File: config.mk
export PLATFORM = ihp-sg13g2
export DESIGN_NAME = mem_arbiter
export DESIGN_NICKNAME = d
export VERILOG_FILES = /design/src/rtl/mem_arbiter_pkg.sv /design/src/rtl/mem_arbiter_rr_arbiter2.sv /design/src/rtl/mem_arbiter.sv
export SDC_FILE = /design/constraint.sdc
export NUM_CORES = 1
export LEC_CHECK = 0
export ABC_AREA = 1
export ABC_CLOCK_PERIOD_IN_PS = 2500
export BUFFER_PORTS_ARGS = -buffer_cell sg13g2_buf_4
export CORE_MARGIN = 17
export CORE_UTILIZATION = 31
export DETAILED_ROUTE_END_ITERATION = 10
export RECOVER_POWER = 100
export SLEW_MARGIN = 20
export SYNTH_ARGS = -nofsm -noshare
export SYNTH_HDL_FRONTEND = slang
export SYNTH_SLANG_ARGS = --single-unit
File: constraint.sdc
create_clock -name clk -period 2.5 [get_ports clk]
set_input_delay 0.375 -clock clk [delete_from_list [all_inputs] [get_ports clk]]
set_output_delay 0.375 -clock clk [all_outputs]
set_load 0.05 [all_outputs]
File: src/rtl/mem_arbiter_pkg.sv
// Shared constants and state encodings for the two-master memory arbiter.
package mem_arbiter_pkg;

  localparam int unsigned MEMORY_WIDTH = 32;

  localparam logic RW_READ  = 1'b0;
  localparam logic RW_WRITE = 1'b1;

  // Request/grant bit positions
  localparam int unsigned PORT_I = 0;
  localparam int unsigned PORT_D = 1;

  typedef enum logic [1:0] {
    ArbIdle    = 2'd0,
    ArbBusy    = 2'd1,
    ArbRelease = 2'd2
  } arb_state_e;

endpackage

File: src/rtl/mem_arbiter_rr_arbiter2.sv
// Two-request round-robin picker. Grant is combinational; the last winner
// is remembered so that a tie goes to the other port.
module mem_arbiter_rr_arbiter2
  import mem_arbiter_pkg::*;
(
  input  logic       clk,
  input  logic       reset,
  input  logic [1:0] req,
  input  logic       grant_en,
  output logic [1:0] grant
);

  logic last_d_q;  // 1 when the data port held the previous grant

  // Single request wins outright; a tie goes to the port not granted last
  always_comb begin
    grant = req;
    if (req == 2'b11) begin
      grant = last_d_q ? 2'b01 : 2'b10;
    end
  end

  // Remember the winner of every accepted grant
  always_ff @(posedge clk or negedge reset) begin
    if (!reset) begin
      last_d_q <= 1'b0;
    end else if (grant_en && (req != 2'b00)) begin
      last_d_q <= grant[PORT_D];
    end
  end

endmodule

File: src/rtl/mem_arbiter.sv
// Instruction/data to single-slave memory arbiter with registered forwarding,
// round-robin fairness, per-port completion pulse and a no-ack watchdog.
module mem_arbiter
  import mem_arbiter_pkg::*;
#(
  parameter int unsigned WIDTH      = MEMORY_WIDTH,
  parameter int unsigned ADDR_WIDTH = 32,
  parameter int unsigned TIMEOUT    = 1024
) (
  input  logic                  clk,
  input  logic                  reset,
  input  logic                  i_enable,
  input  logic [ADDR_WIDTH-1:0] i_addr,
  output logic [WIDTH-1:0]      i_data_out,
  output logic                  i_ack,
  input  logic                  d_enable,
  input  logic                  d_rw,
  input  logic [ADDR_WIDTH-1:0] d_addr,
  input  logic [WIDTH/8-1:0]    d_byte_enable,
  input  logic [WIDTH-1:0]      d_data_in,
  output logic [WIDTH-1:0]      d_data_out,
  output logic                  d_ack,
  output logic                  mem_enable,
  output logic                  mem_rw,
  output logic [ADDR_WIDTH-1:0] mem_addr,
  output logic [WIDTH/8-1:0]    mem_byte_enable,
  output logic [WIDTH-1:0]      mem_data_in,
  input  logic [WIDTH-1:0]      mem_data_out,
  input  logic                  mem_ack,
  output logic                  timeout_err
);

  localparam int unsigned WdW = $clog2(TIMEOUT + 1);
  typedef logic [WdW-1:0] wd_t;
  localparam wd_t WdLast = wd_t'(TIMEOUT - 1);

  arb_state_e state_q, state_d;
  logic       owner_q, owner_d;  // 1 = data port owns the bus
  wd_t        wdog_q, wdog_d;
  logic [1:0] req, grant;
  logic       grant_en, wd_expire;

  logic                  mem_enable_d, mem_rw_d, i_ack_d, d_ack_d, timeout_err_d;
  logic [ADDR_WIDTH-1:0] mem_addr_d;
  logic [WIDTH/8-1:0]    mem_byte_enable_d;
  logic [WIDTH-1:0]      mem_data_in_d, i_data_out_d, d_data_out_d;

  assign req       = {d_enable, i_enable};
  assign grant_en  = (state_q == ArbIdle);
  // Asserted on the BUSY cycle whose un-acked edge would reach TIMEOUT
  assign wd_expire = (wdog_q == WdLast);

  mem_arbiter_rr_arbiter2 u_rr (
    .clk      (clk),
    .reset    (reset),
    .req      (req),
    .grant_en (grant_en),
    .grant    (grant)
  );

  // State register
  always_ff @(posedge clk or negedge reset) begin
    if (!reset) begin
      state_q <= ArbIdle;
    end else begin
      state_q <= state_d;
    end
  end

  // Next-state: grant from IDLE, finish on ack or watchdog, drain until ack drops
  always_comb begin
    state_d = state_q;
    case (state_q)
      ArbIdle:    if (req != 2'b00) state_d = ArbBusy;
      ArbBusy:    if (mem_ack || wd_expire) state_d = ArbRelease;
      ArbRelease: if (!mem_ack) state_d = ArbIdle;
      default:    state_d = ArbIdle;
    endcase
  end

  // Next values of the registered outputs, owner and watchdog
  always_comb begin
    owner_d           = owner_q;
    wdog_d            = wdog_q;
    mem_enable_d      = mem_enable;
    mem_rw_d          = mem_rw;
    mem_addr_d        = mem_addr;
    mem_byte_enable_d = mem_byte_enable;
    mem_data_in_d     = mem_data_in;
    i_data_out_d      = i_data_out;
    d_data_out_d      = d_data_out;
    i_ack_d           = 1'b0;
    d_ack_d           = 1'b0;
    timeout_err_d     = 1'b0;
    case (state_q)
      ArbIdle: begin
        if (grant[PORT_D]) begin
          owner_d           = 1'b1;
          wdog_d            = '0;
          mem_enable_d      = 1'b1;
          mem_rw_d          = d_rw ? RW_WRITE : RW_READ;
          mem_addr_d        = d_addr;
          mem_byte_enable_d = d_byte_enable;
          mem_data_in_d     = d_data_in;
        end else if (grant[PORT_I]) begin
          owner_d           = 1'b0;
          wdog_d            = '0;
          mem_enable_d      = 1'b1;
          mem_rw_d          = RW_READ;
          mem_addr_d        = i_addr;
          mem_byte_enable_d = '1;
          mem_data_in_d     = '0;
        end
      end
      ArbBusy: begin
        // An ack on the expiry edge still counts as a normal completion
        if (mem_ack) begin
          mem_enable_d = 1'b0;
          i_ack_d      = ~owner_q;
          d_ack_d      = owner_q;
          if (mem_rw == RW_READ) begin
            if (owner_q) d_data_out_d = mem_data_out;
            else         i_data_out_d = mem_data_out;
          end
        end else if (wd_expire) begin
          mem_enable_d  = 1'b0;
          timeout_err_d = 1'b1;
          i_ack_d       = ~owner_q;
          d_ack_d       = owner_q;
        end else begin
          wdog_d = wdog_q + 1'b1;
        end
      end
      default: ;
    endcase
  end

  // Output, owner and watchdog registers
  always_ff @(posedge clk or negedge reset) begin
    if (!reset) begin
      owner_q         <= 1'b0;
      wdog_q          <= '0;
      mem_enable      <= 1'b0;
      mem_rw          <= 1'b0;
      mem_addr        <= '0;
      mem_byte_enable <= '0;
      mem_data_in     <= '0;
      i_data_out      <= '0;
      d_data_out      <= '0;
      i_ack           <= 1'b0;
      d_ack           <= 1'b0;
      timeout_err     <= 1'b0;
    end else begin
      owner_q         <= owner_d;
      wdog_q          <= wdog_d;
      mem_enable      <= mem_enable_d;
      mem_rw          <= mem_rw_d;
      mem_addr        <= mem_addr_d;
      mem_byte_enable <= mem_byte_enable_d;
      mem_data_in     <= mem_data_in_d;
      i_data_out      <= i_data_out_d;
      d_data_out      <= d_data_out_d;
      i_ack           <= i_ack_d;
      d_ack           <= d_ack_d;
      timeout_err     <= timeout_err_d;
    end
  end

endmodule

==> impl_summary.txt, run 1 <==
----------------------------------------------------
[Floorplan]
  # rows ... 50
  Die H ... 228 um
  Tapcells ... 0
  Die X-Extent ... 228 um
  Total core area ... 0.0366 sq mm
  Ports ... 275
  Effective utilization at floorplan ... 31.9%
  DIE AREA ... 0.0520 sq mm

[STA]
  Total count of max-transition violations in the final report ... 0
  Slew headroom ... 82.1%
  Hold Violations, Final ... 0
  Final clock period utilization by the worst path ... 74.8%
  Setup tns final ... 0 ps
  Peak Freq ... 535 MHz
  Worst Tran Pin Value ... 448 ps
  RSZ-0062 raised after global routing ... no
  Pins over their fanout limit ... 1
  Final-layout worst hold slack ... 157 ps
  Setup skew after layout ... 16.7 ps
  Final critical path time including I/O delays and setup ... 1870 ps
  Count of endpoints failing setup in the final report ... 0

[Critical path]
  Critical path data required time ... 2740 ps
  Worst path max stage delay ... 240 ps
  Combined buffer and inverter count along the critical path ... 1
  Cells along the critical path ... nand2_1 -> nor3_1 -> nand4_1 -> nor3_1 -> nand3_1 -> nand3_1 -> nand2_2 -> buf_1 -> nand2_1 -> nand2_2
  Category of the most critical setup path ... flip-flop to flip-flop
  Endpoint kind of the worst setup timing path ... flip-flop
  Cell with the largest stage delay on the worst path ... sg13g2_nor3_1
  Depth of the worst register-to-register path ... 10
  Category of the worst setup path launch point ... flip-flop
  Total number of cells along the worst setup path ... 10
  Dominant delay contributor by cell family on the critical path ... simple AND/OR/NAND/NOR gates
  Highest net fanout along the worst path ... 7
  Data arrival time of the worst path ... 2110 ps

[Drt]
  Remaining design rule violation count ... 0
  Drt pass-1 iters ... 4
  Count of antenna-violating nets left after detailed routing ... 0
  DR vias ... 5,685
  Drt total wl ... 28.9 mm
  Number of DRC violations after detailed-routing iteration 0 ... 241
  Mean number of vias per cell ... 5.37
  Mean routed wirelength per cell ... 27.3 um

[Power]
  Relative contribution of sequential cells to total power ... 44.3%
  Internal power contribution ... 7.47 mW
  Power Dens Cells ... 698 mW/mm^2
  Switching Power ... 3.95 mW
  Proportion of power drawn by the clock network ... 24.1%
  Total power after layout ... 11.4 mW
  VDD IR-drop max ... 10,900 uV
  Switching part of the total power ... 34.6%
  Total leakage power ... 1380 nW
  Combinational share of power ... 31.6%

[Cells and area]
  Util after Layout ... 44.7%
  Final net count ... 1,189
  Area taken by flip-flops and latches ... 0.00740 sq mm
  Synth-to-layout area growth ... 40.1%
  Filler Cells Inserted ... 2,194
  Multi-input logic area ... 0.00321 sq mm
  Fraction of layout instances using a drive strength above 1 ... 18.7%
  Final std cells w/o fill ... 1,058
  Ant. Diodes ... 0

[Placement]
  Port Buffers ... 274
  GP Congestion ... 0.570
  Total half-perimeter wirelength after legalization and detailed placement ... 23.2 mm
  Placed cell count ... 1,000

[Clock network]
  Total CTS buffers ... 49
  Clock sink count ... 151
  Post-CTS setup buffers ... 0
  H-tree depth reported by CTS ... 5
  Maximum count of clock buffers along a single path ... 3
  Number of gates resized after cts ... 0
  Clock insertion delay at the later pin of the skew report ... 380 ps
  CTS tree ... done
  Clock slew seen by the registers of the worst setup and hold paths ... 20 ps
  Root buffer cell ... sg13g2_buf_8
  CTS Hold Bufs ... 0

[Synth]
  Post-Synthesis Mean Instance Area ... 16.9 sq um
  Register area share after synthesis ... 63.4%
  Syn nets ... 829
  Register bit count reported by yosys ... 151
  Number of warnings printed during yosys synthesis ... 1
  Cell taking the most area after synthesis ... sg13g2_dfrbpq_1
  Top cells by area, synth ... sg13g2_dfrbpq_1 (63%), sg13g2_nand2_1 (8.8%), sg13g2_o21ai_1 (7.8%)
  Area share of the largest cell type after synthesis ... 63.4%
  Mapped cell area ... 0.0117 sq mm
  Number of unique standard cell types used by synthesis ... 18
  Post-Synthesis Cells ... 691

[GRT]
  Pin count of the biggest net entering global routing ... 17
  Number of global-route vias before repair ... 6,210
  Grt total ovfl ... 0
  First-pass GRT wire length ... 43.8 mm
  Antenna violations before repair ... 0
  GRT Overall Usage ... 7.34%

[Status]
  Violations in the final reports ... fanout limit
  Outcome ... complete, but fails checks

[Min path]
  Number of instances on the worst hold path ... 2
  Type of the most critical hold path ... input pin to flip-flop

[Job]
  Max-cap viol count ... 0

----------------------------------------------------
[power groups by stage]
stage	clock network, mW	logic (mW)	registers (mW)
3_3_place_gp	0	4.25	5.14
6_report	2.75	3.61	5.06
5_1_grt	2.91	3.89	5.15
2_1_floorplan	0	0.967	6.66
3_5_place_dp	0	4.30	5.14
4_1_cts	2.79	4.30	5.13
[routing by layer]
| layer | GRT usage, % | part of all wire, % | wire length, um | up-vias |
|---|---|---|---|---|
| Metal2 | 16.8 | 50 | 14500 | 2587 |
| Metal1 | - | - | - | 3042 |
| Metal3 | 12.9 | 49 | 14100 | 56 |
| Metal5 | 0 | 0 | 0 | - |
| Metal4 | 0 | 1.3 | 370 | 0 |
[Yosys cell counts]
master           instances
sg13g2_nand2_1         142
sg13g2_nand2_2          20
sg13g2_buf_8             2
sg13g2_nor2b_1           1
sg13g2_dfrbpq_1        151
sg13g2_nor3_1           10
sg13g2_buf_4             3
sg13g2_a21o_1            1
sg13g2_a21oi_1          34
sg13g2_inv_4             1
sg13g2_o21ai_1         100
sg13g2_nand4_1           1
sg13g2_nor2_1           16
sg13g2_nand3_1          14
sg13g2_inv_1           121
sg13g2_a22oi_1          36
sg13g2_nor3_2            2
sg13g2_buf_1            36
[registers in the layout, summed over array words and instances, names as in the netlist]
register         count
mem_rw               1
mem_byte_enable      4
i_data_out          32
wdog_q              11
mem_enable           1
owner_q              1
state_q              2
timeout_err          1
mem_data_in         32
mem_addr            32
d_ack                1
i_ack                1
d_data_out          32
[worst reg2reg max path: cells and delay by family, from the launching register on]
kind	cells	stage delay, ps
flops	1	200
simple gates	9	1380
buf+inv	1	170
[per-stage QoR]
step / area [sq um] / setup slack [ps]
global placement: 15900 / 785
global route: 16400 / 405
CTS: 17400 / 784
floorplan: 11700 / 1180
finish: 16400 / 630
detailed placement: 15900 / 723
[logic make-up after synthesis]
logic type | Yosys count | synth area share, %
simple gates | 206 | 14.0
compound gates | 171 | 13.9
buf+inv | 163 | 8.75
flops | 151 | 63.4
[path summary, 6_finish.rpt]
kind                       slack (ps)              to           start
max                               630       wdog_q[2]       wdog_q[0]
min                               160     timeout_err         mem_ack
max reg2reg                       630       wdog_q[2]       wdog_q[0]
max in group asynchronous        1300  d_data_out[30]           reset
min in group asynchronous         410   d_data_out[6]           reset
min reg2reg                       280  d_data_out[11]  d_data_out[11]
[layout make-up]
class / instances / share of cell area, %
Clock buffer: 49 / 9.20
Clock inverter: 9 / 0.300
Inverter: 122 / 4.09
Multi-Input combinational cell: 377 / 19.6
Sequential cell: 151 / 45.2
Timing Repair Buffer: 350 / 21.6
[cell usage in the layout, fill, tap and decap left out]
cell type,count
sg13g2_dfrbpq_1,151
sg13g2_nor2_1,16
sg13g2_nand2_2,11
sg13g2_nand2_1,151
sg13g2_buf_2,1
sg13g2_buf_8,33
sg13g2_buf_4,136
sg13g2_o21ai_1,100
sg13g2_nand3_1,14
sg13g2_nand4_1,1
sg13g2_nor3_1,12
sg13g2_inv_1,130
sg13g2_a21oi_1,34
sg13g2_inv_4,1
sg13g2_buf_1,213
sg13g2_buf_16,16
sg13g2_a21o_1,1
sg13g2_nor2b_1,1
sg13g2_a22oi_1,36
(Power assumes the default switching activity.)
==> run 2: changes to the inputs <==
- ABC_CLOCK_PERIOD_IN_PS: 2500 -> 1700
- clock period: 2.5 -> 1.7 ns (I/O delays scaled with it)
==> run 2 against run 1 <==
- the flow still finishes with violations (fanout limit)
- die area is the same
- clock skew shrank 10 ps
- routed wire length shrank 0.53%
- sequential power grew 47%
- register-to-register slack lost 510 ps
- global-route usage is essentially flat
- worst setup slack lost 510 ps
- cell area grew 1.5%
- sequential share of layout area shrank 0.68 points
- maximum frequency grew 18%
- via count grew 1.2%
- clock power grew 47%
- critical endpoint is now wdog_q[7]
- largest cell class unchanged
==> impl_summary.txt, run 2 (synthesized netlist as in run 1, its figures left out) <==
----------------------------------------------------
[GRT]
  Pin count of the biggest net entering global routing ... 17 (unchanged)
  Number of global-route vias before repair ... 6,244 (+0.55%)
  GRT Overall Usage ... 7.31% (-0.026 points)
  First-pass GRT wire length ... 43.4 mm (-0.85%)
  Grt total ovfl ... 0 (unchanged)
  Antenna violations before repair ... 0 (unchanged)

[Critical path]
  Category of the most critical setup path ... flip-flop to flip-flop
  Data arrival time of the worst path ... 1830 ps (-280 ps)
  Worst path max stage delay ... 220 ps (-20 ps)
  Critical path data required time ... 1950 ps (-790 ps)
  Cells along the critical path ... nand2_2 -> nor3_2 -> nand4_1 -> buf_2 -> nor3_2 -> nand3_1 -> nand3_1 -> nand2_1 -> buf_2 -> nand2_1 -> nand2_2
  Reg-to-reg endpoint ... wdog_q[7]
  Depth of the worst register-to-register path ... 11 (+1)
  Setup slack of the most critical reg-to-reg path ... 120 ps (-510 ps)
  Category of the worst setup path launch point ... flip-flop
  Highest net fanout along the worst path ... 6 (-1)
  Combined buffer and inverter count along the critical path ... 2 (+1)
  Dominant delay contributor by cell family on the critical path ... simple AND/OR/NAND/NOR gates
  Endpoint kind of the worst setup timing path ... flip-flop
  Launch point of the worst reg-to-reg path ... wdog_q[0]
  Cell with the largest stage delay on the worst path ... sg13g2_dfrbpq_1

[Clock network]
  Number of gates resized after cts ... 0 (unchanged)
  Clock slew seen by the registers of the worst setup and hold paths ... 20 ps (about the same)
  Clock sink count ... 151 (unchanged)
  Total CTS buffers ... 49 (unchanged)
  Maximum count of clock buffers along a single path ... 3 (unchanged)
  CTS tree ... done
  Root buffer cell ... sg13g2_buf_8
  H-tree depth reported by CTS ... 5 (unchanged)
  Clock insertion delay at the later pin of the skew report ... 370 ps (about the same)

[Floorplan]
  Ports ... 275 (unchanged)
  # rows ... 50 (unchanged)
  Total core area ... 0.0366 sq mm (unchanged)
  Effective utilization at floorplan ... 31.9% (unchanged)
  DIE AREA ... 0.0520 sq mm (unchanged)
  Die X-Extent ... 228 um (unchanged)
  Die H ... 228 um (unchanged)
  Tapcells ... 0 (unchanged)

[Drt]
  Metal4 WL post-DR ... 204 um (-45%)
  Drt pass-1 iters ... 4 (unchanged)
  DR vias ... 5,755 (+1.2%)
  Routed wl Metal3 ... 14.0 mm (-0.72%)
  Remaining design rule violation count ... 0 (unchanged)
  Uppermost layer routed ... Metal4
  Total routed wire length on the Metal2 layer ... 14.6 mm (+0.79%)
  Number of DRC violations after detailed-routing iteration 0 ... 196 (-19%)
  Mean number of vias per cell ... 5.32 (-1.0%)
  Mean routed wirelength per cell ... 26.6 um (-2.7%)
  Drt total wl ... 28.8 mm (-0.53%)
  Count of antenna-violating nets left after detailed routing ... 0 (unchanged)

[Cells and area]
  Ant. Diodes ... 0 (unchanged)
  Final Instance Area ... 0.0166 sq mm (+1.5%)
  Synth-to-layout area growth ... 42.2%
  Filler Cells Inserted ... 2,222 (+1.3%)
  Commonest non-fill, non-tap cell in the layout ... sg13g2_buf_1
  Multi-input logic area ... 0.00323 sq mm (+0.79%)
  Util after Layout ... 45.4% (+0.68 points)
  Final std cells w/o fill ... 1,082 (+2.3%)
  Area taken by flip-flops and latches ... 0.00740 sq mm (unchanged)
  Highest-count cells in the layout ignoring fill and taps ... sg13g2_buf_1 (229), sg13g2_dfrbpq_1 (151), sg13g2_nand2_1 (148)
  Fraction of layout instances using a drive strength above 1 ... 19.5% (+0.79 points)
  Final net count ... 1,213 (+2.0%)

[Placement]
  GP Congestion ... 0.566 (-0.81%)
  Total half-perimeter wirelength after legalization and detailed placement ... 23.2 mm (about the same)
  Placed cell count ... 1,020 (+2.0%)
  Setup slack at placement ... 105 ps (-618 ps)
  Cell area after placement ... 0.0161 sq mm (+1.4%)
  Port Buffers ... 274 (unchanged)

[STA]
  Setup skew after layout ... 6.31 ps (-10.4 ps)
  Peak Freq ... 632 MHz (+18%)
  Final critical path time including I/O delays and setup ... 1580 ps (-287 ps)
  Worst Tran Pin Value ... 263 ps (-185 ps)
  Setup tns final ... 0 ps (unchanged)
  Final worst-path setup slack ... 118 ps (-513 ps)
  RSZ-0062 raised after global routing ... no
  Count of endpoints failing setup in the final report ... 0 (unchanged)
  Total count of max-transition violations in the final report ... 0 (unchanged)
  Slew headroom ... 89.5% (+7.4 points)
  Final-layout worst hold slack ... 41.1 ps (-116 ps)
  Pins over their fanout limit ... 1 (unchanged)
  Hold Violations, Final ... 0 (unchanged)
  Final clock period utilization by the worst path ... 93.1% (+18 points)

[Job]
  Max-cap viol count ... 0 (unchanged)

[Min path]
  Number of instances on the worst hold path ... 2 (unchanged)
  Type of the most critical hold path ... input pin to flip-flop
  Worst min-delay path startpoint ... mem_ack
  WHS Endpoint ... timeout_err

[Status]
  Violations in the final reports ... fanout limit
  Outcome ... complete, but fails checks

[Power]
  VDD IR-drop max ... 15,300 uV (+40%)
  Power Dens Cells ... 1020 mW/mm^2 (+45%)
  Total leakage power ... 1360 nW (-1.1%)
  Total power after layout ... 16.9 mW (+48%)

----------------------------------------------------
[run 2: worst max-delay path by stage]
stage                    from  cells after the start  slack [ps]         to
floorplan           wdog_q[0]                     10         380  wdog_q[8]
global placement    wdog_q[0]                     10         190  wdog_q[5]
detailed placement  wdog_q[0]                     10         110  wdog_q[8]
CTS                 wdog_q[0]                     10         100  wdog_q[7]
global route        wdog_q[0]                     11           9  wdog_q[0]
finish              wdog_q[0]                     11         120  wdog_q[7]
[run 2: layout make-up]
class	instances	area share (%)
multi-input combinational	377	19.5
timing repair buffer	374	22.6
clock buffer	49	9.06
inverter	122	4.03
sequential	151	44.5
clock inverter	9	0.295
[run 2: routing by layer]
metal / GRT usage, % / vias up
Metal1: - / 3099
Metal2: 16.8 / 2606
Metal3: 12.8 / 50
Metal4: 0 / 0
Metal5: 0 / -
[run 2: worst register-to-register path: cells and delay by family (launching register included)]
family	cells	stage delay [ps]
flip-flops	1	220
buffers and inverters	2	260
AND/OR/NAND/NOR	9	990
[run 2: what timing repair did]
action,in CTS,in global routing
hold buffers,0,0
setup buffers,0,4
setup endpoints to repair,0,9
[run 2: power by group]
group | total (mW) | internal, mW | switching [mW]
clock | 4.03 | 2.80 | 1.23
combinational | 5.40 | 1.32 | 4.08
sequential | 7.42 | 6.95 | 0.473
total | 16.9 | 11.1 | 5.79
